File: config.mk
export PLATFORM = ihp-sg13g2
export DESIGN_NAME = option_packet_fifo_flat
export DESIGN_NICKNAME = d
export VERILOG_FILES = /design/src/rtl/option_packet_fifo_if.sv /design/src/rtl/option_packet_fifo.sv /design/src/flat_wrapper.sv
export SDC_FILE = /design/constraint.sdc
export NUM_CORES = 1
export LEC_CHECK = 0
export ABC_AREA = 0
export BUFFER_PORTS_ARGS = -buffer_cell sg13g2_buf_4
export CAP_MARGIN = 20
export CORE_MARGIN = 20
export CORE_UTILIZATION = 55
export DETAILED_ROUTE_END_ITERATION = 8
export PLACE_DENSITY = 0.77
export SLEW_MARGIN = 40
export SYNTH_ARGS = -nofsm -noshare
export SYNTH_HDL_FRONTEND = slang
export SYNTH_SLANG_ARGS = --single-unit
File: constraint.sdc
create_clock -name clock -period 2.1 [get_ports clock]
set_input_delay 0.21 -clock clock [delete_from_list [all_inputs] [get_ports clock]]
set_output_delay 0.21 -clock clock [all_outputs]
set_load 0.005 [all_outputs]
File: src/rtl/option_packet_fifo_if.sv
// Handshake/bus bundle between the packet deserialiser (master) and the option packet FIFO (slave).
interface option_packet_fifo_if #(
    parameter int FIELD_W    = 32,
    parameter int NUM_FIELDS = 7,
    parameter int DEPTH      = 4
);
    localparam int PKT_W = FIELD_W * NUM_FIELDS;
    localparam int CNT_W = $clog2(DEPTH + 1);

    logic             clear;
    logic             en;
    logic             BS_READY;
    logic [PKT_W-1:0] inD;
    logic [PKT_W-1:0] out_data;
    logic             hasUnusedData;
    logic [CNT_W-1:0] count;
    logic             full;
    logic             overflow;

    modport master (
        output clear, en, BS_READY, inD,
        input  out_data, hasUnusedData, count, full, overflow
    );

    modport slave (
        input  clear, en, BS_READY, inD,
        output out_data, hasUnusedData, count, full, overflow
    );
endinterface

File: src/rtl/option_packet_fifo.sv
// DEPTH-entry circular buffer of option packets, popped on each BS_READY rising edge.
// Define OPTION_PKT_FIFO_OVERWRITE_EN to overwrite the oldest entry on a write into a full buffer.
module option_packet_fifo #(
    parameter int FIELD_W    = 32,
    parameter int NUM_FIELDS = 7,
    parameter int DEPTH      = 4
) (
    input  logic                 clock,
    input  logic                 reset_n,
    option_packet_fifo_if.slave  bus
);
    localparam int PKT_W = FIELD_W * NUM_FIELDS;
    localparam int CNT_W = $clog2(DEPTH + 1);
    localparam int PTR_W = $clog2(DEPTH);
    localparam logic [CNT_W-1:0] DEPTH_C  = CNT_W'(DEPTH);
    localparam logic [PTR_W-1:0] PTR_LAST = PTR_W'(DEPTH - 1);

    logic [PKT_W-1:0] r_mem [DEPTH];
    logic [PTR_W-1:0] r_wr_ptr;
    logic [PTR_W-1:0] r_rd_ptr;
    logic [CNT_W-1:0] r_count;
    logic             r_prev_bs;
    logic             r_overflow;

    logic w_empty;
    logic w_full;
    logic w_pop;
    logic w_push;
    logic w_lost;
    logic w_wr;
    logic w_adv_rd;

    // Explicit wrap so non-power-of-two depths work.
    function automatic logic [PTR_W-1:0] next_ptr(input logic [PTR_W-1:0] ptr);
        return (ptr == PTR_LAST) ? '0 : ptr + PTR_W'(1);
    endfunction

    assign w_empty = (r_count == '0);
    assign w_full  = (r_count == DEPTH_C);
    assign w_pop   = bus.BS_READY & ~r_prev_bs & ~w_empty;
    assign w_push  = bus.en & (~w_full | w_pop);
    assign w_lost  = bus.en & ~w_push;

`ifdef OPTION_PKT_FIFO_OVERWRITE_EN
    // When full, wr_ptr == rd_ptr, so writing and advancing both replaces the oldest entry.
    assign w_wr     = (w_push | w_lost) & ~bus.clear;
    assign w_adv_rd = (w_pop | w_lost) & ~bus.clear;
`else
    assign w_wr     = w_push & ~bus.clear;
    assign w_adv_rd = w_pop & ~bus.clear;
`endif

    always_ff @(posedge clock or negedge reset_n) begin
        if (!reset_n) begin
            r_wr_ptr   <= '0;
            r_rd_ptr   <= '0;
            r_count    <= '0;
            r_prev_bs  <= 1'b0;
            r_overflow <= 1'b0;
        end else begin
            r_prev_bs <= bus.BS_READY;
            if (bus.clear) begin
                r_wr_ptr   <= '0;
                r_rd_ptr   <= '0;
                r_count    <= '0;
                r_overflow <= 1'b0;
            end else begin
                if (w_wr)
                    r_wr_ptr <= next_ptr(r_wr_ptr);
                if (w_adv_rd)
                    r_rd_ptr <= next_ptr(r_rd_ptr);
                if (w_push && !w_pop)
                    r_count <= r_count + CNT_W'(1);
                else if (w_pop && !w_push)
                    r_count <= r_count - CNT_W'(1);
                if (w_lost)
                    r_overflow <= 1'b1;
            end
        end
    end

    // Storage needs no reset: it is only visible through count != 0.
    always_ff @(posedge clock) begin
        if (w_wr)
            r_mem[r_wr_ptr] <= bus.inD;
    end

    assign bus.out_data      = w_empty ? '0 : r_mem[r_rd_ptr];
    assign bus.hasUnusedData = ~w_empty;
    assign bus.count         = r_count;
    assign bus.full          = w_full;
    assign bus.overflow      = r_overflow;
endmodule

File: src/flat_wrapper.sv
// flat-port wrapper written by rule: the top's interface ports become plain ports
module option_packet_fifo_flat 
#(
    parameter int FIELD_W    = 32,
    parameter int NUM_FIELDS = 7,
    parameter int DEPTH      = 4
)
  (clock, reset_n, bus_clear, bus_en, bus_BS_READY, bus_inD, bus_out_data, bus_hasUnusedData, bus_count, bus_full, bus_overflow);
  option_packet_fifo_if #(.FIELD_W(FIELD_W), .NUM_FIELDS(NUM_FIELDS), .DEPTH(DEPTH)) bus_i ();
  input  logic clock;
  input  logic reset_n;
  input wire logic [$bits(bus_i.clear)-1:0] bus_clear;
  input wire logic [$bits(bus_i.en)-1:0] bus_en;
  input wire logic [$bits(bus_i.BS_READY)-1:0] bus_BS_READY;
  input wire logic [$bits(bus_i.inD)-1:0] bus_inD;
  output wire logic [$bits(bus_i.out_data)-1:0] bus_out_data;
  output wire logic [$bits(bus_i.hasUnusedData)-1:0] bus_hasUnusedData;
  output wire logic [$bits(bus_i.count)-1:0] bus_count;
  output wire logic [$bits(bus_i.full)-1:0] bus_full;
  output wire logic [$bits(bus_i.overflow)-1:0] bus_overflow;
  assign bus_i.clear = bus_clear;
  assign bus_i.en = bus_en;
  assign bus_i.BS_READY = bus_BS_READY;
  assign bus_i.inD = bus_inD;
  assign bus_out_data = bus_i.out_data;
  assign bus_hasUnusedData = bus_i.hasUnusedData;
  assign bus_count = bus_i.count;
  assign bus_full = bus_i.full;
  assign bus_overflow = bus_i.overflow;
  option_packet_fifo #(.FIELD_W(FIELD_W), .NUM_FIELDS(NUM_FIELDS), .DEPTH(DEPTH)) u_core (.clock(clock), .reset_n(reset_n), .bus(bus_i));
endmodule
; ---- Word-level counts from Yosys, hierarchy flattened
; Memory sizes are Yosys's and may differ from the RTL's.
; Index checks and enable logic that the tools add are counted.
[word_totals]
regBits = 9
out_inout_bits = 230
ramBits = 896
mem_count = 1
[classes]
bitwise = 12
n_eq_ne = 3
add_sub_neg = 4
n_mux = 14
reduce_logical = 9
[mem_list]
columns = name, words, width, rd, rd_clocked_by_memory_dff, write_ports, line
row1 = u_core.r_mem, 4, 224, 1, 0, 1, option_packet_fifo.sv:18  ; logic [PKT_W-1:0] r_mem [DEPTH];
[ops]
columns = operator, n
row1 = $mux 224, 1
row2 = $mux 2, 6
row3 = $mux 3, 3
row4 = $and 1x1->1, 6
row5 = $reduce_bool 2->1, 3
row6 = $not 1->1, 5
row7 = $add 2x1->2 const B, 2
row8 = $eq 2x2->1 const B, 2
row9 = $mux 1, 4
row10 = $add 3x1->3 const B, 1
row11 = $eq 3x3->1 const B, 1
row12 = $logic_not 3->1, 1
row13 = $reduce_bool 3->1, 1
row14 = $sub 3x1->3 const B, 1
row15 = $logic_and 1x1->1, 2
row16 = $logic_not 1->1, 2
row17 = $or 1x1->1, 1

; ---- Depth between registers and ports, before layout
; Gate-level depths: netlist (run 1).
[depth]
ltp_word = 10
depth_mapped = 9
ltp_nobuf = 4

; ---- Worst setup path after synthesis (run 1)
; Ideal clock, no wire load.
[synth_path]
path_kind = reg2reg
startpoint = register u_core.r_count[0] (netlist: u_core.bus.count[0])
endpoint = memory u_core.r_mem[0][0] in the netlist's numbering
slack_ns = 0.875
t_required_ns = 1.978
arrival_ns = 1.104
setup_ns = 0.122
synth_period_minus_slack_ns = 1.225
stages_incl_launch_ff = 10
path_cell_list = dfrbpq_1 buf_16 nand2b_2 nor3_2 buf_8 nor4_2 buf_8 buf_16 buf_16 mux2_1
[synth_between]
elab_chain_cells = 8
[synth_lines]
columns = element, line
row1 = from (decl), option_packet_fifo.sv:21  ; logic [CNT_W-1:0] r_count;
row2 = from (signal assigned), option_packet_fifo.sv:73  ; r_count <= r_count + CNT_W'(1);
row3 = from (signal assigned), option_packet_fifo.sv:75  ; r_count <= r_count - CNT_W'(1);
row4 = $logic_not 3->1, option_packet_fifo.sv:38  ; assign w_empty = (r_count == '0);
row5 = $not 1->1, option_packet_fifo.sv:40  ; assign w_pop = bus.BS_READY & ~r_prev_bs & ~w_empty;
row6 = $and 1x1->1, option_packet_fifo.sv:40
row7 = $or 1x1->1 *, option_packet_fifo.sv:41  ; assign w_push = bus.en & (~w_full | w_pop);
row8 = $and 1x1->1 *, option_packet_fifo.sv:41
row9 = $and 1x1->1 *, option_packet_fifo.sv:49  ; assign w_wr = w_push & ~bus.clear;
row10 = $mux 1 *, option_packet_fifo.sv:84  ; if (w_wr)
row11 = $mux 1 (implied by the code) *, option_packet_fifo.sv:85  ; r_mem[r_wr_ptr] <= bus.inD;
row12 = to (decl), option_packet_fifo.sv:18
; Mark *: on every way between the ends. The rest lies on a longest branch, timed or not.

; ---- Worst setup path in the final report (run 1)
[layout_path]
startpoint = register u_core.r_rd_ptr[0]
endpoint = output bus_out_data[141]
[layout_between]
elab_chain_cells = 2
[layout_lines]
columns = element, line
row1 = from (decl), option_packet_fifo.sv:20  ; logic [PTR_W-1:0] r_rd_ptr;
row2 = from (signal assigned), option_packet_fifo.sv:71  ; r_rd_ptr <= next_ptr(r_rd_ptr);
row3 = $mem_v2 4x224, -
row4 = $mux 224, option_packet_fifo.sv:88  ; assign bus.out_data = w_empty ? '0 : r_mem[r_rd_ptr];
row5 = to (decl), flat_wrapper.sv:16  ; output wire logic [$bits(bus_i.out_data)-1:0] bus_out_data;
; No other way between the ends.

==> qor.csv, run 1 <==
metric,value,unit
die_w,415,um
syn_area_per_cell,31.0,um^2
grt_overflow,0,
final-setup-viol-count,0,
irDropWorstVdd,0.00729,V
wl,140000,um
fin_cells,4393,
core,0.139,mm^2
yosysTopAreaCell,dfrbpq_1,
synth-seq-area-share,0.573,
finalWorstPathRequiredPeriod,1900,ps
grt_usage,0.104,
dp_hpwl,105000,um
rr_startpoint,u_core.bus.count[0]$_DFFE_PN0P_,
antenna_found_initial,0,
clk_pin_slew_worst_paths,20,ps
cts_setup_buffers,0,
antenna_cells,0,
synth_top_cell_area_share,0.573,
hold_start,bus_en,
cts_tree,built,
power,54.0,mW
fmaxAchievable,527,MHz
crit_path_cell_trace,"buf_8, buf_1, buf_2, buf_1, mux4_1, and2_1, buf_4",
io_pins,459,
synth_area,0.0773,mm^2
htree_num_levels,5,
drive_gt1_frac,0.178,
grt_pass1_wl,210000,um
clock-root-buffer,buf_16,
netlist_top_cells_area,"dfrbpq_1 (57%), mux2_1 (21%), mux4_1 (11%)",
num_vias,24300,
drv_slew,0,
die_area,0.172,mm^2
port_buffers,458,
first_global_vias,27500,
design_area,0.100,mm^2
row_count,98,
final_nets,4608,
post-route-period-util,0.904,
synth.distinct_cells,33,
violations,fanout limit,
startpoint_type,register,
hold_depth,4,
cpMostUsedCell,buf_1,
r2r_cells,7,
drc,0,
critPathMaxFanout,8,
cp.required,1890,ps
cts_made_buffers,163,
final_common_cell,dfrbpq_1,
antenna_left,0,
syn-instance-count,2494,
vias_per_cell,5.53,
grt_max_degree,17,
num_tap_cells,0,
drv_fanout,1,
area_delta_synth_final,29.4,%
powerDensity,540,mW/mm^2
skew,10.9,ps
end_kind,primary output,
placed_cell_area,0.0882,mm^2
drtIter0Drc,925,
drv_cap,0,
arrival,1690,ps
outcome,finished with violations,
clockBufferDepth,4,
p_leak,3400,nW
die_y,415,um
maxSlewHeadroom,0.831,
drtPass1Iterations,5,
fin_setup_tns,0,ps
rsz0062_at_grt,false,
cpPeakStageDelay,260,ps
wire_per_inst,31.9,um
worst_pin_slew,424,ps
hold_viol,0,
yosys_warnings,1,
synth-seq-cells,905,
start_util,0.557,
crit_start,u_core.r_rd_ptr[0]$_DFFE_PN0P_,
hold_class,in -> reg,
worstSetupPathType,reg -> out,
place_inst,3987,
cts.sinks,905,
insertion_delay,400,ps
cp_slowest_cell,mux4_1,
layout.cells.most_common_list,"dfrbpq_1 (905), mux2_1 (896), tiehi (896)",
gp_congestion,0.551,
## path summary, 6_finish.rpt
kind	endpoint	slack [ps]
max	bus_out_data[141]	200
min	u_core.r_wr_ptr[0]$_DFFE_PN0P_	100
max reg2reg	u_core.r_mem[3][209]$_DFFE_PP_	400
min reg2reg	u_core.bus.overflow$_DFFE_PN0P_	300
max in group asynchronous	u_core.r_rd_ptr[0]$_DFFE_PN0P_	1410
min in group asynchronous	u_core.bus.overflow$_DFFE_PN0P_	380
## timing repair
action / in CTS / in global routing
resized for setup: 0 / 2
hold endpoints to repair: 901 / 0
hold buffers: 227 / 0
setup endpoints to repair: 0 / 15
## cell families after synthesis
kind of cell | Yosys count | share of synthesized area
simple gates | 257 | 0.0309
mux | 1121 | 0.321
other cells | 1 | 0.0000939
xor+xnor | 4 | 0.000751
buf+inv | 195 | 0.0725
flops | 905 | 0.573
compound gates | 11 | 0.00136
## sequential cells by signal (all words and copies together) (netlist names)
| register | cells |
|---|---|
| u_core.r_prev_bs | 1 |
| u_core.r_rd_ptr | 2 |
| u_core.bus.count | 3 |
| u_core.r_wr_ptr | 2 |
| u_core.bus.overflow | 1 |
| u_core.r_mem | 896 |
## report_power, final
part	switching (mW)	internal, mW
logic	1.94	4.01
clock network	5.51	12.3
registers	1.45	28.8
## synth_stat cells
cell type	number
nand2b_2	2
dfrbpq_1	905
a22oi_1	1
nor4_2	2
buf_2	23
nor2_2	1
buf_8	12
nand3b_1	2
or3_1	1
mux2_1	896
xor2_1	1
nor2b_2	2
nand2_1	3
nor2b_1	1
nor3_2	1
nand3_1	6
nor2_1	5
and2_1	225
mux4_1	224
nor3_1	2
nand2b_1	2
buf_16	101
or2_2	1
o21ai_1	4
or3_2	1
xnor2_1	3
a21o_1	1
buf_1	40
mux2_2	1
inv_1	4
tiehi	1
a21oi_1	5
buf_4	15
## area by class of cell
type	instances	area, um^2
Sequential cell	905	44300
Fill cell	5205	38700
Multi-Input combinational cell	1393	27400
Timing Repair Buffer	1016	13700
Clock buffer	178	8070
Tie cell	896	6500
Inverter	4	21.8
Clock inverter	1	5.44
## worst max-delay path, delay by kind of cell, from the launching register on
kind | cells | cell delay, ps
and+or+nand+nor | 1 | 90
muxes | 1 | 260
buffers and inverters | 5 | 730
DFF | 1 | 210
## metrics by stage
stage | setup WS [ps] | utilization | hold slack, ps
after CTS | 99.6 | 0.721 | 33.6
final | 201 | 0.721 | 104
after global routing | 34.8 | 0.721 | 49.0
after global placement | 440 | 0.636 | 279
after floorplan | 875 | - | 242
after detailed placement | 396 | 0.636 | 285
## metal layers
metal / share of wire / up-vias / wire, um / GRT usage
Metal2: 0.55 / 11100 / 77600 / 0.259
Metal1: - / 13000 / - / -
Metal3: 0.44 / 165 / 61300 / 0.165
Metal5: 0 / - / 0 / 0
Metal4: 0.0091 / 0 / 1270 / 0.000657
Note: power is estimated with default switching activity, not from simulation.
==> inputs of run 2 (changes only) <==
--- a/config.mk
+++ b/config.mk
@@ -8,11 +8,14 @@
 export ABC_AREA = 0
 export BUFFER_PORTS_ARGS = -buffer_cell sg13g2_buf_4
 export CAP_MARGIN = 20
+export CELL_PAD_IN_SITES_DETAIL_PLACEMENT = 1
+export CELL_PAD_IN_SITES_GLOBAL_PLACEMENT = 1
 export CORE_MARGIN = 20
 export CORE_UTILIZATION = 55
+export CTS_BUF_LIST = sg13g2_buf_4
 export DETAILED_ROUTE_END_ITERATION = 8
-export PLACE_DENSITY = 0.77
-export SLEW_MARGIN = 40
+export PLACE_DENSITY = 0.86
+export SLEW_MARGIN = 20
 export SYNTH_ARGS = -nofsm -noshare
 export SYNTH_HDL_FRONTEND = slang
 export SYNTH_SLANG_ARGS = --single-unit
==> run 2 against run 1 <==
Against the previous run: the flow still finishes with violations (fanout limit); largest cell class unchanged; power down 17%; critical endpoint is now bus_out_data[107]; non-clock buffer count down 17; cell count up 1.9%; critical path depth up 1; combinational power up 5.2%; die area unchanged; clock-buffer cell count up 31; sequential share of layout area up 2.1 points; via count up 8.4%.
==> qor.csv, run 2 (same netlist as run 1, synthesis figures left out) <==
metric,value,unit
outcome,finished with violations,
violations,fanout limit,
powerDensity,469,mW/mm^2
fin_cells,4475,
regMostFlops,u_core.r_mem,
final_common_cell,dfrbpq_1,
grt_max_degree,17,
gp_congestion,0.554,
cp.required,1890,ps
dp_hpwl,121000,um
cts_made_buffers,208,
drive_gt1_frac,0.187,
drc,0,
grt_pass1_wl,249000,um
drv_fanout,1,
skew,23.3,ps
core,0.139,mm^2
drtIter0Drc,1159,
placed_cell_area,0.0875,mm^2
hold_viol,0,
place_inst,3961,
worstSetupPathType,reg -> out,
startpoint_type,register,
first_global_vias,29700,
irDropWorstVdd,0.00984,V
critPathMaxFanout,8,
antenna_left,0,
worst_pin_slew,346,ps
crit_path_cell_trace,"or3_2, buf_8, buf_8, buf_8, buf_2, buf_2, and2_1, buf_4",
final_nets,4636,
die_w,415,um
wire_per_inst,37.9,um
end_kind,primary output,
hold_class,in -> reg,
clk_pin_slew_worst_paths,50,ps
clock-root-buffer,buf_4,
clockBufferDepth,4,
cpMostUsedCell,buf_8,
insertion_delay,630,ps
cts_tree,built,
grt_overflow,0,
cts.sinks,905,
final-setup-viol-count,0,
antenna_found_initial,1,
io_pins,459,
die_y,415,um
fmaxAchievable,522,MHz
maxSlewHeadroom,0.862,
grt_usage,0.125,
die_area,0.172,mm^2
htree_num_levels,5,
start_util,0.557,
num_tap_cells,0,
finalWorstPathRequiredPeriod,1910,ps
p_leak,3030,nW
fin_setup_tns,0,ps
largest_reg_flops,896,
area_delta_synth_final,23.5,%
fillers,7206,
num_vias,26300,
drv_cap,0,
arrival,1700,ps
cpPeakStageDelay,210,ps
cp_slowest_cell,dfrbpq_2,
row_count,98,
post-route-period-util,0.911,
layout.cells.most_common_list,"dfrbpq_1 (901), mux2_1 (896), tiehi (896)",
drtPass1Iterations,5,
port_buffers,458,
vias_per_cell,5.89,
antenna_cells,0,
wl,169000,um
drv_slew,0,
design_area,0.0955,mm^2
==> run 2: report_power, final <==
part	internal, mW	switching [mW]	total, mW
Clock	3.78	4.43	8.21
Sequential	28.7	1.63	30.3
Combinational	4.04	2.23	6.27
Total	36.5	8.29	44.8
==> run 2: path summary, 6_finish.rpt <==
| path | startpoint | to | slack [ps] | cells past startpoint |
|---|---|---|---|---|
| worst min register to register | u_core.r_mem[2][98]$_DFFE_PP_ | u_core.r_mem[2][98]$_DFFE_PP_ | 320 | 1 |
| worst max register to register | u_core.bus.count[0]$_DFFE_PN0P_ | u_core.r_mem[3][77]$_DFFE_PP_ | 370 | 6 |
| min in group asynchronous | reset_n | u_core.bus.overflow$_DFFE_PN0P_ | 180 | 2 |
| worst min-delay path | bus_BS_READY | u_core.r_prev_bs$_DFF_PN0_ | 120 | 2 |
| worst max-delay path | u_core.bus.count[0]$_DFFE_PN0P_ | bus_out_data[107] | 190 | 8 |
| max in group asynchronous | reset_n | u_core.r_rd_ptr[0]$_DFFE_PN0P_ | 1610 | 3 |
==> run 2: per-layer routing <==
layer / vias to the layer above / GRT usage / wire [um]
Metal1: 13100 / - / -
Metal2: 12900 / 0.330 / 98400
Metal3: 332 / 0.182 / 68700
Metal4: 2 / 0.00112 / 2230
Metal5: - / 0 / 14
==> run 2: metrics by stage <==
stage	setup WS, ps	total power, mW	utilization	hold slack (ps)
3_3_place_gp	390	35.7	0.631	308
2_1_floorplan	875	34.0	-	242
5_1_grt	-10.0	46.2	0.688	18.7
6_report	186	44.8	0.688	122
4_1_cts	2.21	44.5	0.685	57.1
3_5_place_dp	331	36.2	0.631	309
==> run 2: timing repair <==
item / CTS / global route
hold endpoints to repair: 906 / 0
endpoints found under the setup margin: 219 / 192
hold buffers: 228 / 0
setup buffers: 3 / 5
resized for setup: 56 / 71
pin swaps: 1 / 0
==> run 2: worst max-delay path: cells and delay by family (launching register included) <==
family	cells	cell delay, ps
buffers and inverters	6	590
DFF	1	210
and+or+nand+nor	2	300
==> run 2: area by class of cell <==
class	count	area (um^2)	share of cell area
multi-input cells	1393	27400	0.287
inverters	4	21.8	0.000228
clock buffers	209	3030	0.0318
clock inverters	69	405	0.00424
flip-flops and latches	905	44300	0.465
tie cells	896	6500	0.0681
repair buffers	999	13800	0.144
==> inputs of run 3 (changes only) <==
==> constraint.sdc (replaced) <==
create_clock -name clock -period 2.3 [get_ports clock]
set_input_delay 0.23 -clock clock [delete_from_list [all_inputs] [get_ports clock]]
set_output_delay 0.23 -clock clock [all_outputs]
set_load 0.005 [all_outputs]
==> run 3 against run 2 <==
Against the previous run: the flow still finishes with violations (fanout limit); non-clock buffer count grew 8; power shrank 8.4%; clock power shrank 7.1%; first-iteration DRC count is the same; worst setup slack gained 13 ps; hold slack gained 61 ps; critical path type unchanged; critical endpoint is now bus_out_data[138].
==> qor.csv, run 3 (same netlist as run 1, synthesis figures left out) <==
metric,value,unit
insertion_delay,630,ps
port_buffers,458,
grt_pass1_wl,252000,um
clock-root-buffer,buf_4,
vias_per_cell,5.88,
fin_cells,4501,
largest_reg_flops,896,
clock_power_share,0.186,
violations,fanout limit,
cpPeakStageDelay,300,ps
final-setup-viol-count,0,
cts_tree,built,
maxSlewHeadroom,0.869,
antenna_cells,0,
drc,0,
die_y,415,um
drtPass1Iterations,4,
drtIter0Drc,1159,
swShare,0.188,
gp_congestion,0.552,
grt_usage,0.127,
crit_path_cell_trace,"buf_2, buf_2, mux4_1, and2_1, buf_4",
arrival,1870,ps
drive_gt1_frac,0.178,
powerDensity,432,mW/mm^2
grt_max_degree,17,
first_global_vias,30000,
antenna_left,0,
fmaxAchievable,476,MHz
critPathMaxFanout,8,
end_kind,primary output,
clk_pin_slew_worst_paths,50,ps
wl,172000,um
drv_slew,0,
worst_pin_slew,329,ps
dp_hpwl,119000,um
die_w,415,um
htree_num_levels,5,
fillers,7253,
regMostFlops,u_core.r_mem,
cp_slowest_cell,mux4_1,
hold_depth,2,
p_comb_frac,0.139,
clockBufferDepth,4,
io_pins,459,
place_inst,3975,
rsz0062_at_grt,true,
hold_class,in -> reg,
hold_viol,0,
die_area,0.172,mm^2
num_vias,26500,
start_util,0.557,
irDropWorstVdd,0.0108,V
pwr-share-seq,0.676,
power.switching,7.70,mW
wire_per_inst,38.2,um
intPower,33.3,mW
hold_ws,183,ps
post-route-util,0.685,
num_tap_cells,0,
drv_fanout,1,
finalWorstPathRequiredPeriod,2100,ps
worstSetupPathType,reg -> out,
p_leak,3030,nW
cts.sinks,905,
skew,40.8,ps
layout.cells.most_common_list,"dfrbpq_1 (903), mux2_1 (896), tiehi (896)",
r2r_cells,9,
area_delta_synth_final,22.8,%
core,0.139,mm^2
cts_made_buffers,207,
grt_overflow,0,
final_common_cell,dfrbpq_1,
post-route-period-util,0.913,
startpoint_type,register,
cp.required,2070,ps
row_count,98,
drv_cap,0,
outcome,finished with violations,
final_nets,4643,
antenna_found_initial,3,
cpMostUsedCell,buf_2,
## run 3: worst paths after layout
path	slack (ps)	start	to
setup / recovery	200	u_core.r_rd_ptr[0]$_DFFE_PN0P_	bus_out_data[138]
hold / removal	180	bus_BS_READY	u_core.r_prev_bs$_DFF_PN0_
setup reg to reg	410	u_core.bus.count[0]$_DFFE_PN0P_	u_core.r_mem[2][27]$_DFFE_PP_
hold reg to reg	290	u_core.bus.overflow$_DFFE_PN0P_	u_core.bus.overflow$_DFFE_PN0P_
max in group asynchronous	1780	reset_n	u_core.bus.count[0]$_DFFE_PN0P_
min in group asynchronous	210	reset_n	u_core.bus.overflow$_DFFE_PN0P_
## run 3: power by group through the flow
| stage | clock [mW] | sequential (mW) | combinational (mW) |
|---|---|---|---|
| detailed placement | 0 | 27.9 | 5.19 |
| CTS | 7.46 | 27.6 | 5.53 |
| global route | 8.29 | 27.9 | 6.10 |
| floorplan | 0 | 27.2 | 3.79 |
| global placement | 0 | 27.6 | 5.01 |
| finish | 7.63 | 27.7 | 5.68 |
## run 3: critical path: cells and delay by family (launching register included)
| kind | cells | cell delay, ps |
|---|---|---|
| flip-flops | 1 | 280 |
| multiplexers | 1 | 300 |
| AND/OR/NAND/NOR | 1 | 100 |
| buffers and inverters | 3 | 580 |
## run 3: what timing repair did
item,4_1_cts,5_1_grt
gates resized for setup,6,37
hold buffers,229,0
endpoints found under the setup margin,136,169
hold endpoints to repair,906,0
pin swaps,0,1
setup buffers,0,1
## run 3: stage by stage
step / setup slack [ps] / TNS, ps / power, mW / cell area, um^2
floorplan: 1070 / 0 / 31.0 / 83800
global placement: 460 / 0 / 32.6 / 87500
detailed placement: 389 / 0 / 33.1 / 87500
CTS: 9.81 / 0 / 40.6 / 94800
global route: -3.25 / -8.84 / 42.3 / 94900
finish: 199 / 0 / 41.0 / 94900
## run 3: cell type report
class | instances | area, um^2 | area share
clock buffers | 209 | 3030 | 0.0320
clock inverters | 87 | 521 | 0.00548
inverters | 4 | 21.8 | 0.000229
multi-input cells | 1393 | 27400 | 0.288
flip-flops and latches | 905 | 44300 | 0.467
tie cells | 896 | 6500 | 0.0685
repair buffers | 1007 | 13200 | 0.139
## run 3: layer usage
metal,up-vias,GRT usage,share of wire,routed length [um]
Metal1,13200,-,-,-
Metal4,2,0.00260,0.018,3160
Metal2,12900,0.332,0.58,98800
Metal5,-,0,0.000052,9
Metal3,379,0.186,0.41,69800
